**config.mk**
```make
export PLATFORM = asap7
export DESIGN_NAME = msrr_shift_engine
export DESIGN_NICKNAME = d
export VERILOG_FILES = /design/src/rtl/msrr_shift_engine.sv
export SDC_FILE = /design/constraint.sdc
export NUM_CORES = 1
export LEC_CHECK = 0
export CORE_AREA = 1.5 1.5 10 10.2
export CORNER = WC
export CTS_CLUSTER_DIAMETER = 50
export DETAILED_ROUTE_END_ITERATION = 12
export DIE_AREA = 0 0 11.5 11.7
export DONT_BUFFER_PORTS = 1
export SYNTH_ARGS = -nofsm -noshare
export SYNTH_HDL_FRONTEND = slang
export SYNTH_SLANG_ARGS = --single-unit
```
**constraint.sdc**
```tcl
# times in ps, capacitances in fF
create_clock -name clk -period 850 [get_ports clk]
set_clock_uncertainty 20 [all_clocks]
set_input_delay 170 -clock clk [delete_from_list [all_inputs] [get_ports clk]]
set_output_delay 170 -clock clk [all_outputs]
set_load 5 [all_outputs]
```
**src/rtl/msrr_shift_engine.sv**
```systemverilog
// Multi-mode shift register with a counted burst engine (IDLE/RUN).
// Define MSRR_PARITY_EN to add a registered even-parity output of Q.
//
// state | meaning
// IDLE  | selected mode applied every edge; start with a shift mode launches a burst
// RUN   | latched shift mode applied every edge until the remaining count expires
module msrr_shift_engine #(
   parameter int WIDTH = 8,
   parameter int CNT_W = 4
) (
   input  logic             clk,
   input  logic             Re,
   input  logic [2:0]       mode,
   input  logic             sIn,
   input  logic [WIDTH-1:0] pIn,
   input  logic             start,
   input  logic [CNT_W-1:0] count,
   output logic [WIDTH-1:0] Q,
   output logic             sOut,
`ifdef MSRR_PARITY_EN
   output logic             parity,
`endif
   output logic             busy,
   output logic             done
);

   typedef enum logic {IDLE = 1'b0, RUN = 1'b1} state_t;

   state_t           state, state_nxt;
   logic [WIDTH-1:0] q_nxt;
   logic [CNT_W-1:0] cnt_rem, cnt_nxt;
   logic [2:0]       mode_lat, mode_nxt;
   logic             done_nxt;

   function automatic logic is_shift(input logic [2:0] m);
      return (m == 3'b001) || (m == 3'b010) || (m == 3'b011) ||
             (m == 3'b100) || (m == 3'b110);
   endfunction

   function automatic logic [WIDTH-1:0] step(input logic [2:0]       m,
                                             input logic [WIDTH-1:0] q,
                                             input logic             s,
                                             input logic [WIDTH-1:0] p);
      logic [WIDTH-1:0] r;
      case (m)
         3'b001:  r = {s, q[WIDTH-1:1]};
         3'b010:  r = {q[WIDTH-2:0], s};
         3'b011:  r = {q[0], q[WIDTH-1:1]};
         3'b100:  r = {q[WIDTH-2:0], q[WIDTH-1]};
         3'b101:  r = p;
         3'b110:  r = {q[WIDTH-1], q[WIDTH-1:1]};
         3'b111:  r = '0;
         default: r = q;
      endcase
      return r;
   endfunction

   always_comb begin
      state_nxt = state;
      q_nxt     = Q;
      cnt_nxt   = cnt_rem;
      mode_nxt  = mode_lat;
      done_nxt  = 1'b0;
      case (state)
         IDLE: begin
            if (start && is_shift(mode)) begin
               // Q is left untouched on the launch edge; a zero count completes at once
               if (count == '0) begin
                  done_nxt = 1'b1;
               end else begin
                  state_nxt = RUN;
                  cnt_nxt   = count;
                  mode_nxt  = mode;
               end
            end else begin
               q_nxt = step(mode, Q, sIn, pIn);
            end
         end
         RUN: begin
            q_nxt   = step(mode_lat, Q, sIn, pIn);
            cnt_nxt = cnt_rem - CNT_W'(1);
            if (cnt_rem == CNT_W'(1)) begin
               state_nxt = IDLE;
               done_nxt  = 1'b1;
            end
         end
         default: state_nxt = IDLE;
      endcase
   end

   always_ff @(posedge clk) begin
      if (!Re) begin
         state    <= IDLE;
         Q        <= '0;
         cnt_rem  <= '0;
         mode_lat <= 3'b000;
         done     <= 1'b0;
      end else begin
         state    <= state_nxt;
         Q        <= q_nxt;
         cnt_rem  <= cnt_nxt;
         mode_lat <= mode_nxt;
         done     <= done_nxt;
      end
   end

`ifdef MSRR_PARITY_EN
   always_ff @(posedge clk) begin
      if (!Re) parity <= 1'b0;
      else     parity <= ^q_nxt;
   end
`endif

   assign busy = (state == RUN);
   assign sOut = Q[0];

endmodule

```
==> impl_results.md <==
* Run status: finished clean
* Drt total wl at 663 um
* Total track usage at 0.0582
* Mean post-synth cell area at 0.112 um2
* Final slew viol count at 0
* Routed WL per cell at 2.32 um
* MaxCap Viol Count at 0
* Peak supply drop at 0.683 mV
* Mapped Nets at 262
* Worst setup EP type: output pin
* First-pass GRT wire length at 1020 um
* Vias in the first global route at 1949
* Count of cell types in the netlist at 31
* Inst Count DP at 282
* Final worst-path cycle share at 0.571
* Final setup TNS at 0 ps
* Vias/cell at 7.76
* Synth Warn # at 1
* Final instance area at 27.8 um2
* Final hold vios at 0
* Latest clock arrival within the worst-skew pair at 70 ps
* I/O pin cnt at 30
* Kind of start point of the critical path: flip-flop
* Largest net degree at the start of global routing at 23
* Comb power frac at 0.404
* Post-CTS Repair Setup Buffers at 0
* Pwr dens at 2660 nW/um2
* Post-detail-place hpwl at 498 um
* CP arrival at 296 ps
* Least-Margin Pin Slew at 175 ps
* Register area share after synthesis at 0.183
* CP top delay family: flip-flops
* CTS Buf Count at 3
* Flops & latches, synth at 17
* Vert. Die Dim at 11.7 um
* Crit path max-delay cell type: DFFHQNx1
* Hold Crit Class: input port to flip-flop
* Cell count after synthesis at 243
* Clk buf depth at 2
* Nets at 244
* Core area at 71.0 um2
* Vias at 2218
* Sw Ratio at 0.341
* Final setup vio count at 0
* Internal power at 0.0000484 W
* Htree depth at 1
* Starting DRT DRC Count at 78
* Crit-path max cell delay at 120 ps
* Finished Layout Cells at 286
* CP Buf/Inv Count at 1
* Remaining DRCs at 0
* Unrepaired setup endpoints after global routing: false
* Max FO, Critical Path at 7
* Most frequent cells in the layout: INVx1 (21), OA211x2 (21)
* Starting Density at 0.382
* CTS tree: done
* Async S/R FF share, synth at 0
* Post-CTS Hold Fix Bufs at 0
* NetSw at 0.0000252 W
* Gpl congestion at 0.571
* Clk network pwr share at 0.254
* Clk slew on worst S/H paths at 55 ps
* CTS resizes at 0
* Relative slew slack at 0.453
* Remaining Overflow, GRT at 0
* Clock Sinks at 17
* Setup CP Type: flip-flop to output pin
* First-pass DRT Iterations at 4
* # port buffers at 0
* Share of layout cells above drive strength 1 at 0.371
* Root Driver: BUFx2
* Leak at 308 nW
* Fin crit period at 486 ps
* CP cell instances: INVx1
* Worst Path Required at 660 ps
* Placed instance area at 27.1 um2
* Synth Cell Area at 27.1 um2
* Dominant synthesized flop cell: DFFHQNx1
* Post-DRT Antenna Nets at 0
* Sequential group share of total power at 0.342
* FMAX at 2060 MHz
* Area grow syn2layout at 2.37%
* Die extent in x at 11.5 um
* Rows at 31
* Die area at 135 um2
* ANT cells at 0
## per-stage QoR
| stage | util | hold WS (ps) | power, W | setup slack [ps] |
|---|---|---|---|---|
| after floorplan | - | 89.6 | 0.0000552 | 376 |
| after global placement | 0.382 | 107 | 0.0000560 | 356 |
| after detailed placement | 0.382 | 106 | 0.0000559 | 352 |
| after CTS | 0.391 | 69.6 | 0.0000742 | 362 |
| after global routing | 0.391 | 66.7 | 0.0000763 | 353 |
| final | 0.391 | 71.1 | 0.0000739 | 364 |
## sequential cells by signal (all words and copies together) (netlist names)
| name | count |
|---|---|
| Q | 8 |
| cnt_rem | 4 |
| mode_lat | 3 |
| busy | 1 |
| done | 1 |
## synth_stat cells (2+ instances only)
library cell / number / area share
INVx1: 21 / 0.034
OA211x2: 21 / 0.090
BUFx2: 20 / 0.054
AO21x1: 17 / 0.055
DFFHQNx1: 17 / 0.18
OA21x2: 17 / 0.064
OR3x1: 17 / 0.055
AND2x2: 15 / 0.048
NAND2x1: 13 / 0.042
AND3x1: 11 / 0.035
OR2x2: 11 / 0.035
OAI21x1: 8 / 0.034
AO221x1: 6 / 0.032
AO32x1: 6 / 0.026
NOR2x1: 6 / 0.019
AO22x1: 5 / 0.024
AOI221x1: 5 / 0.038
BUFx3: 5 / 0.016
XNOR2x2: 4 / 0.024
AOI211x1: 3 / 0.019
OR4x1: 3 / 0.011
OA31x2: 2 / 0.016
OA33x2: 2 / 0.011
## cells by family (layout without fill, tap and decap cells)
kind of cell	Yosys count	in the layout	share of synthesized area
and+or+nand+nor	80	80	0.263
DFF	17	17	0.183
AOI/OAI and AO/OA	93	93	0.414
xor gates and xnor gates	5	5	0.0296
buffers and inverters	48	29	0.111
## cell type report
class | count | area (um2)
Multi-Input combinational cell | 178 | 19.2
Timing Repair Buffer | 3 | 0.219
Sequential cell | 17 | 4.96
Tap cell | 62 | 1.81
Inverter | 22 | 0.977
Fill cell | 374 | 43.2
Clock buffer | 4 | 0.656
## final timing paths
| kind | cells past startpoint | startpoint | slack, ps | to |
|---|---|---|---|---|
| max | 1 | Q[0]$_SDFFE_PN0P_ | 364 | Q[0] |
| min | 1 | Re | 71 | cnt_rem[0]$_SDFFE_PN0P_ |
| max reg2reg | 6 | mode_lat[1]$_SDFFE_PN0P_ | 381 | Q[4]$_SDFFE_PN0P_ |
| min reg2reg | 2 | Q[2]$_SDFFE_PN0P_ | 106 | Q[2]$_SDFFE_PN0P_ |
## metal layers
layer | vias up | track usage | wire length (um)
M3 | 176 | 0.111 | 301
M6 | 0 | 0 | 0
M4 | 16 | 0.0263 | 96
M7 | - | 0 | 0
M1 | 848 | - | -
M5 | 0 | 0.0147 | 22
M2 | 1178 | 0.132 | 242
## power by group through the flow
| stage | clock network (W) | logic [W] | registers, W |
|---|---|---|---|
| after floorplan | 0 | 0.0000305 | 0.0000247 |
| after global placement | 0 | 0.0000299 | 0.0000261 |
| after detailed placement | 0 | 0.0000299 | 0.0000261 |
| after CTS | 0.0000190 | 0.0000300 | 0.0000252 |
| after global routing | 0.0000194 | 0.0000313 | 0.0000255 |
| final | 0.0000188 | 0.0000299 | 0.0000253 |
Power figures use the tool's default switching activity.
